### config.mk
export PLATFORM = ihp-sg13g2
export DESIGN_NAME = swc_multiport_lost_pck_dealloc_rr
export DESIGN_NICKNAME = d
export VERILOG_FILES = /design/src/rtl/swc_multiport_lost_pck_dealloc_rr.sv
export SDC_FILE = /design/constraint.sdc
export NUM_CORES = 1
export LEC_CHECK = 0
export BUFFER_PORTS_ARGS = -buffer_cell sg13g2_buf_1
export CORE_MARGIN = 35
export CORE_UTILIZATION = 45
export CTS_CLUSTER_SIZE = 8
export DETAILED_ROUTE_END_ITERATION = 10
export GPL_ROUTABILITY_DRIVEN = 0
export GPL_TIMING_DRIVEN = 0
export PLACE_DENSITY = 0.66
export SKIP_LAST_GASP = 1
export SLEW_MARGIN = 25
export SYNTH_ARGS = -nofsm -noshare
export SYNTH_HDL_FRONTEND = slang
export SYNTH_SLANG_ARGS = --single-unit
### constraint.sdc
create_clock -name clk_i -period 3.4 [get_ports clk_i]
set_input_delay 0.68 -clock clk_i [delete_from_list [all_inputs] [get_ports clk_i]]
set_output_delay 0.68 -clock clk_i [all_outputs]
set_load 0.01 [all_outputs]
### src/rtl/swc_multiport_lost_pck_dealloc_rr.sv
// Lost-packet page deallocator: latches forced page-free requests from all
// IB and OB ports, round-robins them and frees one page at a time in the MMU.
//
// Ports:
//   clk_i, rst_n_i          clock, async active-low reset
//   ib_force_free_i/_done_o per-IB request strobe / completion pulse
//   ib_pgaddr_free_i        per-IB page, port p at [p*PAGE_ADDR_BITS +: PAGE_ADDR_BITS]
//   ob_force_free_i/_done_o per-OB request strobe / completion pulse
//   ob_pgaddr_free_i        per-OB page, same packing
//   mmu_force_free_o        MMU request, held until mmu_force_free_done_i
//   mmu_force_free_addr_o   page to free, stable while the request is high
//   mmu_force_free_done_i   MMU acknowledge
//   freed_cnt_o             completed frees (SWC_LPD_STATS_EN only)
//   dropped_cnt_o           strobes ignored while pending (SWC_LPD_STATS_EN only)
//
// Macro SWC_LPD_STATS_EN adds the two saturating statistics counters.
module swc_multiport_lost_pck_dealloc_rr #(
  parameter int NUM_PORTS      = 11,
  parameter int PAGE_ADDR_BITS = 10,
  parameter int CNT_BITS       = 16
) (
  input  logic                                clk_i,
  input  logic                                rst_n_i,
  input  logic [NUM_PORTS-1:0]                ib_force_free_i,
  input  logic [NUM_PORTS*PAGE_ADDR_BITS-1:0] ib_pgaddr_free_i,
  output logic [NUM_PORTS-1:0]                ib_force_free_done_o,
  input  logic [NUM_PORTS-1:0]                ob_force_free_i,
  input  logic [NUM_PORTS*PAGE_ADDR_BITS-1:0] ob_pgaddr_free_i,
  output logic [NUM_PORTS-1:0]                ob_force_free_done_o,
  output logic                                mmu_force_free_o,
  output logic [PAGE_ADDR_BITS-1:0]           mmu_force_free_addr_o,
  input  logic                                mmu_force_free_done_i
`ifdef SWC_LPD_STATS_EN
  ,
  output logic [CNT_BITS-1:0]                 freed_cnt_o,
  output logic [CNT_BITS-1:0]                 dropped_cnt_o
`endif
);

  localparam int N  = 2 * NUM_PORTS;
  localparam int IW = (N > 1) ? $clog2(N) : 1;
  localparam int AW = PAGE_ADDR_BITS;

  typedef enum logic [1:0] {
    ST_IDLE = 2'd0,
    ST_REQ  = 2'd1,
    ST_DONE = 2'd2
  } state_t;

  state_t          state_q;
  logic [N-1:0]    pending_q;
  logic [AW-1:0]   addr_q [N];
  logic [AW-1:0]   addr_in [N];
  logic [N-1:0]    strobe;
  logic [N-1:0]    accept;
  logic [N-1:0]    clr_mask;
  logic [N-1:0]    grant_oh;
  logic [N-1:0]    done_q;
  logic [IW-1:0]   rr_ptr_q;
  logic [IW-1:0]   grant_q;
  logic [IW-1:0]   pick_idx;
  logic            pick_vld;
  logic            ack;

  // Requester r: IB port p is r = p, OB port p is r = NUM_PORTS + p.
  assign strobe = {ob_force_free_i, ib_force_free_i};

  for (genvar p = 0; p < NUM_PORTS; p++) begin : g_unpack
    assign addr_in[p] =
      ib_pgaddr_free_i[p*AW +: AW];
    assign addr_in[NUM_PORTS+p] =
      ob_pgaddr_free_i[p*AW +: AW];
  end

  function automatic logic [IW-1:0] wrap_add(
    input logic [IW-1:0] base,
    input int            ofs
  );
    int s;
    s = int'(base) + ofs;
    if (s >= N) s = s - N;
    return IW'(s);
  endfunction

  // First pending requester at or after rr_ptr, wrapping.
  always_comb begin
    pick_vld = 1'b0;
    pick_idx = '0;
    for (int i = 0; i < N; i++) begin
      if (!pick_vld &&
          pending_q[wrap_add(rr_ptr_q, i)]) begin
        pick_vld = 1'b1;
        pick_idx = wrap_add(rr_ptr_q, i);
      end
    end
  end

  assign ack      = (state_q == ST_REQ) &&
                    mmu_force_free_done_i;
  assign grant_oh = N'(1) << grant_q;
  assign clr_mask = ack ? grant_oh : '0;

  // A strobe while already pending is ignored, so a
  // capture can never collide with the grant's clear.
  assign accept = strobe & ~pending_q;

  always_ff @(posedge clk_i or negedge rst_n_i) begin
    if (!rst_n_i) begin
      pending_q <= '0;
      for (int r = 0; r < N; r++) addr_q[r] <= '0;
    end else begin
      pending_q <= (pending_q & ~clr_mask) | accept;
      for (int r = 0; r < N; r++) begin
        if (accept[r]) addr_q[r] <= addr_in[r];
      end
    end
  end

  always_ff @(posedge clk_i or negedge rst_n_i) begin
    if (!rst_n_i) begin
      state_q               <= ST_IDLE;
      rr_ptr_q              <= '0;
      grant_q               <= '0;
      done_q                <= '0;
      mmu_force_free_o      <= 1'b0;
      mmu_force_free_addr_o <= '0;
    end else begin
      done_q <= '0;
      unique case (state_q)
        ST_IDLE: begin
          if (pick_vld) begin
            grant_q               <= pick_idx;
            mmu_force_free_addr_o <= addr_q[pick_idx];
            mmu_force_free_o      <= 1'b1;
            state_q               <= ST_REQ;
          end
        end
        ST_REQ: begin
          if (mmu_force_free_done_i) begin
            mmu_force_free_o <= 1'b0;
            rr_ptr_q         <= wrap_add(grant_q, 1);
            done_q           <= grant_oh;
            state_q          <= ST_DONE;
          end
        end
        ST_DONE: state_q <= ST_IDLE;
        default: state_q <= ST_IDLE;
      endcase
    end
  end

  assign ib_force_free_done_o = done_q[NUM_PORTS-1:0];
  assign ob_force_free_done_o = done_q[N-1:NUM_PORTS];

`ifdef SWC_LPD_STATS_EN
  localparam int SW = CNT_BITS + IW + 1;

  logic [N-1:0] drop;
  logic [IW:0]  drop_n;
  logic [SW-1:0] drop_sum;

  assign drop = strobe & pending_q;

  always_comb begin
    drop_n = '0;
    for (int r = 0; r < N; r++) begin
      drop_n = drop_n + (IW+1)'(drop[r]);
    end
  end

  assign drop_sum = SW'(dropped_cnt_o) + SW'(drop_n);

  always_ff @(posedge clk_i or negedge rst_n_i) begin
    if (!rst_n_i) begin
      freed_cnt_o   <= '0;
      dropped_cnt_o <= '0;
    end else begin
      if (ack && (freed_cnt_o != '1))
        freed_cnt_o <= freed_cnt_o + 1'b1;
      if (|drop_sum[SW-1:CNT_BITS])
        dropped_cnt_o <= '1;
      else
        dropped_cnt_o <= drop_sum[CNT_BITS-1:0];
    end
  end
`endif

endmodule
==> results of run 1 <==
[metal layers]
layer	routed length [µm]	vias up	track usage (%)	share of wire [%]
Metal1	-	9698	-	-
Metal3	64500	2175	23.3	45
Metal4	19600	609	3.77	14
Metal5	5700	-	0.773	4.0
Metal2	52600	10093	27.0	37
[state kept, by name, indices dropped and copies added (netlist names)]
| name | flops |
|---|---|
| mmu_force_free_addr_o | 10 |
| addr_q | 220 |
| rr_ptr_q | 5 |
| mmu_force_free_o | 1 |
| grant_q | 5 |
| done_q | 22 |
| pending_q | 22 |
| state_q | 2 |
[cell families after synthesis]
| group | Yosys count | share of synthesized area [%] |
|---|---|---|
| AOI/OAI and AO/OA | 459 | 13.0 |
| xor gates and xnor gates | 18 | 0.690 |
| buffers and inverters | 333 | 10.3 |
| DFF | 287 | 37.2 |
| muxes | 424 | 22.5 |
| and+or+nand+nor | 678 | 16.4 |
[layout make-up]
type / instances / area, µm²
plain buffers: 288 / 4300
clock buffers: 49 / 2220
inverters: 30 / 174
clock inverters: 1 / 5.44
multi-input cells: 1579 / 20200
flip-flops and latches: 287 / 14100
repair buffers: 717 / 7610
fillers: 4130 / 33600
[worst paths after layout]
check | endpoint | start | cells past startpoint | slack, ps
worst max-delay path | mmu_force_free_addr_o[5] | rr_ptr_q[3] | 30 | -510
worst min-delay path | addr_q[115] | addr_q[115] | 1 | 310
worst max register to register | mmu_force_free_addr_o[5] | rr_ptr_q[3] | 30 | -510
worst min register to register | addr_q[115] | addr_q[115] | 1 | 310
max in group asynchronous | addr_q[85] | rst_n_i | 5 | 1580
min in group asynchronous | rr_ptr_q[1] | rst_n_i | 2 | 1020
[cells in the mapped netlist, drive strengths merged]
cell type / count / share of area [%]
a22oi: 110 / 3.2
or2: 32 / 0.77
and4: 11 / 0.43
nand2b: 67 / 1.6
nor3: 64 / 1.7
inv: 30 / 0.45
xor2: 5 / 0.19
nand2: 121 / 2.4
a21o: 38 / 1.3
a221oi: 73 / 2.8
nand4: 26 / 0.75
nor2b: 64 / 1.6
and2: 49 / 1.2
and3: 16 / 0.54
or4: 5 / 0.19
a21oi: 101 / 2.5
mux4: 41 / 4.1
dfrbpq: 287 / 37
o21ai: 137 / 3.3
mux2: 383 / 18
xnor2: 13 / 0.50
nand3b: 20 / 0.67
nand3: 46 / 1.1
nor4: 21 / 0.66
or3: 11 / 0.37
nor2: 125 / 2.5
buf: 303 / 9.9
[critical path: cells and delay by family (launching register included)]
| family | cells | cell delay (ps) |
|---|---|---|
| buffers and inverters | 15 | 1340 |
| and+or+nand+nor | 7 | 860 |
| AOI/OAI and AO/OA | 5 | 760 |
| muxes | 3 | 580 |
| DFF | 1 | 230 |
[stage by stage]
stage | hold WS [ps] | util [%]
after detailed placement | 301 | 50.5
final | 314 | 59.1
after floorplan | 299 | -
after global placement | 300 | 48.5
after global routing | 321 | 59.1
after CTS | 310 | 58.4
[repair_timing]
| action | CTS | global route |
|---|---|---|
| gates resized for setup | 431 | 52 |
| pin swaps | 94 | 60 |
| endpoints found under the setup margin | 19 | 15 |
| setup buffers | 179 | 43 |
==> results.yml, run 1 <==
worst_setup_path:
  critical_path_arrival_ps: 4020
  critical_path.most_common_cell: "sg13g2_buf_16"
  cp_max_fo: 8
  timing.critical_path.required_ps: 3520
  critPathCaptureType: "flop"
  cp_max_delay_cell: "sg13g2_dfrbpq_2"
  path_class: "reg2reg"
  cp-start-kind: "flop"
  max_stage_delay_ps: 230
grt:
  initial_antenna_violation_count: 0
  number_of_global_route_vias_before_repair: 22063
  globalRouteTotalUtil_pct: 13.6
  globalRoute.totalOverflow: 0
  grt_start_max_net_pins: 9
  grt_first_pass_wirelength_um: 195000
placed_design:
  post_dp_cell_area_um2: 41500
  placed_cells: 2702
  pre_cts_slack_ps: -2750
  place_hpwl_um: 113000
  numPortBuffers: 277
drt:
  number_of_detailed_routing_iterations_run_before_antenna_repair: 5
  detailedRoute.firstIterationViolations: 3037
  wire_per_inst_um: 48.3
  routed_wl_um: 142000
  detail-route-antenna-nets: 0
  via_count: 22575
  vias_per_cell: 7.65
  route.detailed.drc: 0
finish:
  fin_cells: 2951
  antenna_cells: 0
  commonest_non_fill_non_tap_cell_in_the_layout: "sg13g2_buf_1"
  syn_to_final_growth_pct: 28.4
  num-nets-final: 3193
  layout.cells.most_common_list: "sg13g2_buf_1 (645), sg13g2_mux2_1 (371), sg13g2_dfrbpq_1 (282)"
  layout-drive-gt1-share_pct: 17.8
  design_area_um2: 48600
logic_synthesis:
  netlist_area_um2: 37800
  synth_seq_cells: 287
  synth_area_per_cell_um2: 17.2
  synth.net_count: 2444
  synth.distinct_cells: 40
  syn_inst: 2199
  ys.warnings.count: 1
  yosysSeqAreaShare_pct: 37.2
sta:
  drv_fanout: 0
  maxClockFrequency_ghz: 0.256
  final-setup-viol-count: 10
  slew-limit-headroom_pct: 82.1
  finalHoldViolations: 0
  timing.final.crit_period_ps: 3910
  grt_setup_unrepaired: "true"
  layout_worst_path_cycle_share_pct: 115
  timing_worst_slew_pin_value_ps: 448
  drv_slew: 0
  post-route-worst-setup-slack_ps: -506
  timing.setup.tns_ps: -4840
  worst_clock_skew_ps: 7.58
cts:
  tritoncts: "done"
  clkSinkCount: 287
  cts.htree.levels: 3
  clk_latency_ps: 270
  max-clock-path-buffers: 3
  cts_hold_buffers: 0
  cts_root_buf: "sg13g2_buf_16"
  cts-buffers-inserted: 45
  clkTransAtPathRegs_ps: 30
die:
  core_area_um2: 82200
  die_w_um: 360
  row_count: 75
  design.portCount: 278
  num_tap_cells: 0
  floorplan.die_area_um2: 130000
  floorplan.initialDensity_pct: 46.0
  floorplan.die.height_um: 360
outcome:
  outcome: "complete, but fails checks"
  violations: "negative setup slack"
hold_path:
  worstHoldPathType: "reg2reg"
job:
  maxCapViolCount: 0
Power of run 1 is left out: the tool's default activity adds up to more than one toggle a clock period on the data nets, which glitch-free logic cannot reach.
==> run 2: changes to the inputs <==
--- a/config.mk
+++ b/config.mk
@@ -11,7 +11,6 @@
 export CTS_CLUSTER_SIZE = 8
 export DETAILED_ROUTE_END_ITERATION = 10
 export GPL_ROUTABILITY_DRIVEN = 0
-export GPL_TIMING_DRIVEN = 0
 export PLACE_DENSITY = 0.66
 export SKIP_LAST_GASP = 1
 export SLEW_MARGIN = 25
==> results.yml, run 2 (synthesis results as in run 1) <==
worst_setup_path:
  cp_max_fo: 8
  critPathBufInv: 11
  max_stage_delay_ps: 290
  cp_max_delay_cell: "sg13g2_a221oi_1"
  path_class: "reg2reg"
  timing.critical_path.required_ps: 3510
  critical_path.most_common_cell: "sg13g2_buf_1"
  critical_path.top_delay_family: "buffers and inverters"
  cp-start-kind: "flop"
  critPathCaptureType: "flop"
  critical_path_arrival_ps: 3510
sta:
  final-setup-viol-count: 1
  post-route-worst-setup-slack_ps: -4.25
  drv_fanout: 0
  worst_clock_skew_ps: 6.13
  finalHoldViolations: 0
  maxClockFrequency_ghz: 0.294
  slew-limit-headroom_pct: 83.2
  timing.final.crit_period_ps: 3400
  grt_setup_unrepaired: "true"
  drv_slew: 0
  timing_worst_slew_pin_value_ps: 421
  layout_worst_path_cycle_share_pct: 100
placed_design:
  place_hpwl_um: 104000
  numPortBuffers: 277
  post_dp_cell_area_um2: 41600
die:
  core_area_um2: 82200
  floorplan.die_area_um2: 130000
  row_count: 75
  floorplan.initialDensity_pct: 46.0
  num_tap_cells: 0
  floorplan.die.height_um: 360
  die_w_um: 360
  design.portCount: 278
drt:
  vias_per_cell: 7.19
  detailedRoute.firstIterationViolations: 2023
  routed_wl_um: 125000
  number_of_detailed_routing_iterations_run_before_antenna_repair: 5
  route.detailed.drc: 0
  wire_per_inst_um: 42.4
  via_count: 21169
  detail-route-antenna-nets: 0
cts:
  clk_latency_ps: 260
  clkSinkCount: 287
  cts_root_buf: "sg13g2_buf_16"
  max-clock-path-buffers: 3
  clkTransAtPathRegs_ps: 30
  cts_hold_buffers: 0
  tritoncts: "done"
  cts.htree.levels: 3
  cts-buffers-inserted: 45
finish:
  commonest_non_fill_non_tap_cell_in_the_layout: "sg13g2_buf_1"
  num-nets-final: 3186
  final-seq-area_um2: 14100
  largest_register_ff_count: 220
  filler_cell_count: 4431
  post-route-util_pct: 55.4
  multi_input_gate_area_in_the_final_layout_um2: 20200
  max_flop_register: "addr_q"
  syn_to_final_growth_pct: 20.4
  top_flop_regs: "addr_q: 220 flops, done_q: 22 flops, pending_q: 22 flops"
  layout.cells.most_common_list: "sg13g2_buf_1 (758), sg13g2_mux2_1 (374), sg13g2_dfrbpq_1 (282)"
  design_area_um2: 45600
  layout-drive-gt1-share_pct: 13.3
  antenna_cells: 0
outcome:
  violations: "negative setup slack"
  outcome: "complete, but fails checks"
job:
  maxCapViolCount: 0
grt:
  grt_first_pass_wirelength_um: 174000
  initial_antenna_violation_count: 0
  grt_start_max_net_pins: 9
  globalRouteTotalUtil_pct: 11.8
  number_of_global_route_vias_before_repair: 20856
  globalRoute.totalOverflow: 0
hold_path:
  worstHoldPathType: "reg2reg"
==> run 2: final cells by class <==
type | count | area share, %
inverters | 30 | 0.390
repair buffers | 998 | 19.6
clock inverters | 1 | 0.0119
flip-flops and latches | 287 | 30.9
multi-input cells | 1579 | 44.3
clock buffers | 49 | 4.88
==> run 2: per-stage QoR <==
| stage | setup TNS, ps | setup slack (ps) | instances | hold slack [ps] |
|---|---|---|---|---|
| floorplan | 0 | 538 | 2199 | 299 |
| global placement | -1880 | -209 | 2784 | 309 |
| detailed placement | -2200 | -245 | 2784 | 309 |
| CTS | -6.37 | -6.37 | 2877 | 317 |
| global route | -661 | -84.6 | 2944 | 326 |
| finish | -4.25 | -4.25 | 2944 | 316 |
==> run 2: worst paths after layout <==
kind,start,end,slack (ps),cells past startpoint
worst min-delay path,addr_q[159],addr_q[159],320,1
max in group asynchronous,rst_n_i,addr_q[200],1670,5
min in group asynchronous,rst_n_i,addr_q[151],770,1
worst max-delay path,rr_ptr_q[2],mmu_force_free_addr_o[7],-4,26
worst min register to register,addr_q[159],addr_q[159],320,1
worst max register to register,rr_ptr_q[2],mmu_force_free_addr_o[7],-4,26
==> run 2: metal layers <==
metal	wire length (µm)	global-route usage (%)	up-vias	share of wire, %
Metal2	50700	25.0	9944	41
Metal1	-	-	9683	-
Metal3	61400	21.4	1443	49
Metal4	11800	1.25	99	9.4
Metal5	841	0.0363	-	0.67
==> run 2: repair_timing <==
| item | in CTS | in global routing |
|---|---|---|
| gates cloned | 0 | 0 |
| pin swaps | 25 | 93 |
| setup endpoints to repair | 10 | 10 |
| setup buffers | 43 | 68 |
| resized for setup | 50 | 121 |
| endpoints found under the hold margin | 0 | 0 |
Power of run 2 is left out for the same reason.
==> run 3: changes to the inputs <==
--- a/config.mk
+++ b/config.mk
@@ -7,11 +7,11 @@
 export LEC_CHECK = 0
 export BUFFER_PORTS_ARGS = -buffer_cell sg13g2_buf_1
 export CORE_MARGIN = 35
-export CORE_UTILIZATION = 45
+export CORE_UTILIZATION = 60
 export CTS_CLUSTER_SIZE = 8
 export DETAILED_ROUTE_END_ITERATION = 10
 export GPL_ROUTABILITY_DRIVEN = 0
-export PLACE_DENSITY = 0.66
+export PLACE_DENSITY = 0.84
 export SKIP_LAST_GASP = 1
 export SLEW_MARGIN = 25
 export SYNTH_ARGS = -nofsm -noshare
==> results.yml, run 3 (synthesis results as in run 1) <==
finish:
  design_area_um2: 44800
  post-route-util_pct: 72.6
  commonest_non_fill_non_tap_cell_in_the_layout: "sg13g2_buf_1"
  layout-drive-gt1-share_pct: 12.3
  largest_register_ff_count: 220
  syn_to_final_growth_pct: 18.3
  antenna_cells: 0
  filler_cell_count: 2320
  num-nets-final: 3137
  max_flop_register: "addr_q"
  top_flop_regs: "addr_q: 220 flops, done_q: 22 flops, pending_q: 22 flops"
  layout.cells.most_common_list: "sg13g2_buf_1 (752), sg13g2_mux2_1 (369), sg13g2_dfrbpq_1 (282)"
worst_setup_path:
  timing.critical_path.required_ps: 3550
  cp-start-kind: "flop"
  reg2reg_to: "mmu_force_free_addr_o[3]"
  worstSetupEndpoint: "mmu_force_free_addr_o[3]"
  worst_r2r_startpoint: "rr_ptr_q[3]"
  critical_path.cell_chain: "o21ai_1, xnor2_1, mux2_2, mux4_1, a221oi_1, nand3_1, nor4_2, buf_4, buf_8, and4_2, nand3_1, a22oi_1, a21o_1, buf_8, buf_8, buf_16, mux4_1, mux2_1, nand2_2, nand4_1"
  critPathCaptureType: "flop"
  cp_max_delay_cell: "sg13g2_o21ai_1"
  critical_path_arrival_ps: 3720
  setup.worst_path.start: "rr_ptr_q[3]"
  reg2reg_depth: 20
  cp_max_fo: 7
  path_class: "reg2reg"
  rrSetupSlack_ps: -170
  critical_path.most_common_cell: "sg13g2_buf_8"
  max_stage_delay_ps: 290
outcome:
  outcome: "complete, but fails checks"
  violations: "negative setup slack"
grt:
  globalRouteTotalUtil_pct: 16.1
  number_of_global_route_vias_before_repair: 21487
  initial_antenna_violation_count: 0
  grt_first_pass_wirelength_um: 186000
  grt_start_max_net_pins: 9
  globalRoute.totalOverflow: 0
die:
  design.portCount: 278
  floorplan.die_area_um2: 103000
  row_count: 65
  floorplan.die.height_um: 321
  num_tap_cells: 0
  floorplan.initialDensity_pct: 61.4
  die_w_um: 321
  core_area_um2: 61700
placed_design:
  numPortBuffers: 277
  post_dp_cell_area_um2: 40700
  place_hpwl_um: 99600
  pre_cts_slack_ps: -249
cts:
  tritoncts: "done"
  cts.htree.levels: 3
  clkSinkCount: 287
  cts-buffers-inserted: 45
  clkTransAtPathRegs_ps: 30
  clk_latency_ps: 320
  cts_root_buf: "sg13g2_buf_8"
  max-clock-path-buffers: 3
sta:
  slew-limit-headroom_pct: 78.5
  drv_slew: 0
  timing.final.crit_period_ps: 3570
  drv_fanout: 0
  post-route-worst-setup-slack_ps: -169
  final-setup-viol-count: 10
  worst_clock_skew_ps: 18.4
  layout_worst_path_cycle_share_pct: 105
  grt_setup_unrepaired: "true"
  timing_worst_slew_pin_value_ps: 539
  finalHoldViolations: 0
  maxClockFrequency_ghz: 0.280
hold_path:
  worstHoldPathType: "reg2reg"
  min_path_cells: 1
drt:
  number_of_detailed_routing_iterations_run_before_antenna_repair: 6
  via_count: 24351
  vias_per_cell: 8.41
  route.detailed.drc: 0
  wire_per_inst_um: 48.1
  detail-route-antenna-nets: 0
  routed_wl_um: 139000
  detailedRoute.firstIterationViolations: 3691
job:
  maxCapViolCount: 0
## run 3: cell count changes in the layout (fill, tap and decap cells not counted), sizes merged
cell / change
buf: -49
## run 3: how the worst min path moves through the flow
| stage | start | to | slack, ps |
|---|---|---|---|
| after detailed placement | addr_q[152] | addr_q[152] | 310 |
| after CTS | addr_q[172] | addr_q[172] | 320 |
| final | addr_q[43] | addr_q[43] | 320 |
| after floorplan | addr_q[119] | addr_q[119] | 300 |
| after global routing | addr_q[41] | addr_q[41] | 330 |
| after global placement | addr_q[201] | addr_q[201] | 310 |
## run 3: repair_timing
| action | 4_1_cts | 5_1_grt |
|---|---|---|
| hold buffers | 0 | 0 |
| setup buffers | 69 | 85 |
| hold endpoints to repair | 0 | 0 |
| pin swaps | 35 | 80 |
| gates resized for setup | 53 | 121 |
| endpoints found under the setup margin | 10 | 10 |
## run 3: worst max-delay path: cells and delay by family, from the launching register on
family | cells | cell delay [ps]
compound gates | 4 | 770
xor+xnor | 1 | 170
buf+inv | 5 | 500
flops | 1 | 220
mux | 4 | 820
simple gates | 6 | 920
## run 3: area by class of cell
class,instances,area (µm²),area share (%)
flip-flops and latches,287,14100,31.4
clock inverters,1,5.44,0.0122
repair buffers,949,8340,18.6
multi-input cells,1579,20200,45.0
clock buffers,49,2030,4.53
inverters,30,174,0.389
## run 3: layer usage
metal   share of wire (%)  wire length [µm]  vias to the layer above  global-route usage [%]
Metal5                1.7              2390                        -                   0.219
Metal3                 39             54000                     3186                    23.0
Metal2                 41             56600                    11250                    38.7
Metal1                  -                 -                     9576                       -
Metal4                 19             26400                      339                    4.67
## run 3: through the flow
step	instances	setup TNS (ps)	hold WS, ps
after floorplan	2199	0	299
after global placement	2699	-1260	308
after detailed placement	2699	-2010	309
after CTS	2817	0	317
after global routing	2895	-2240	327
final	2895	-1190	318
Power of run 3 is left out for the same reason.
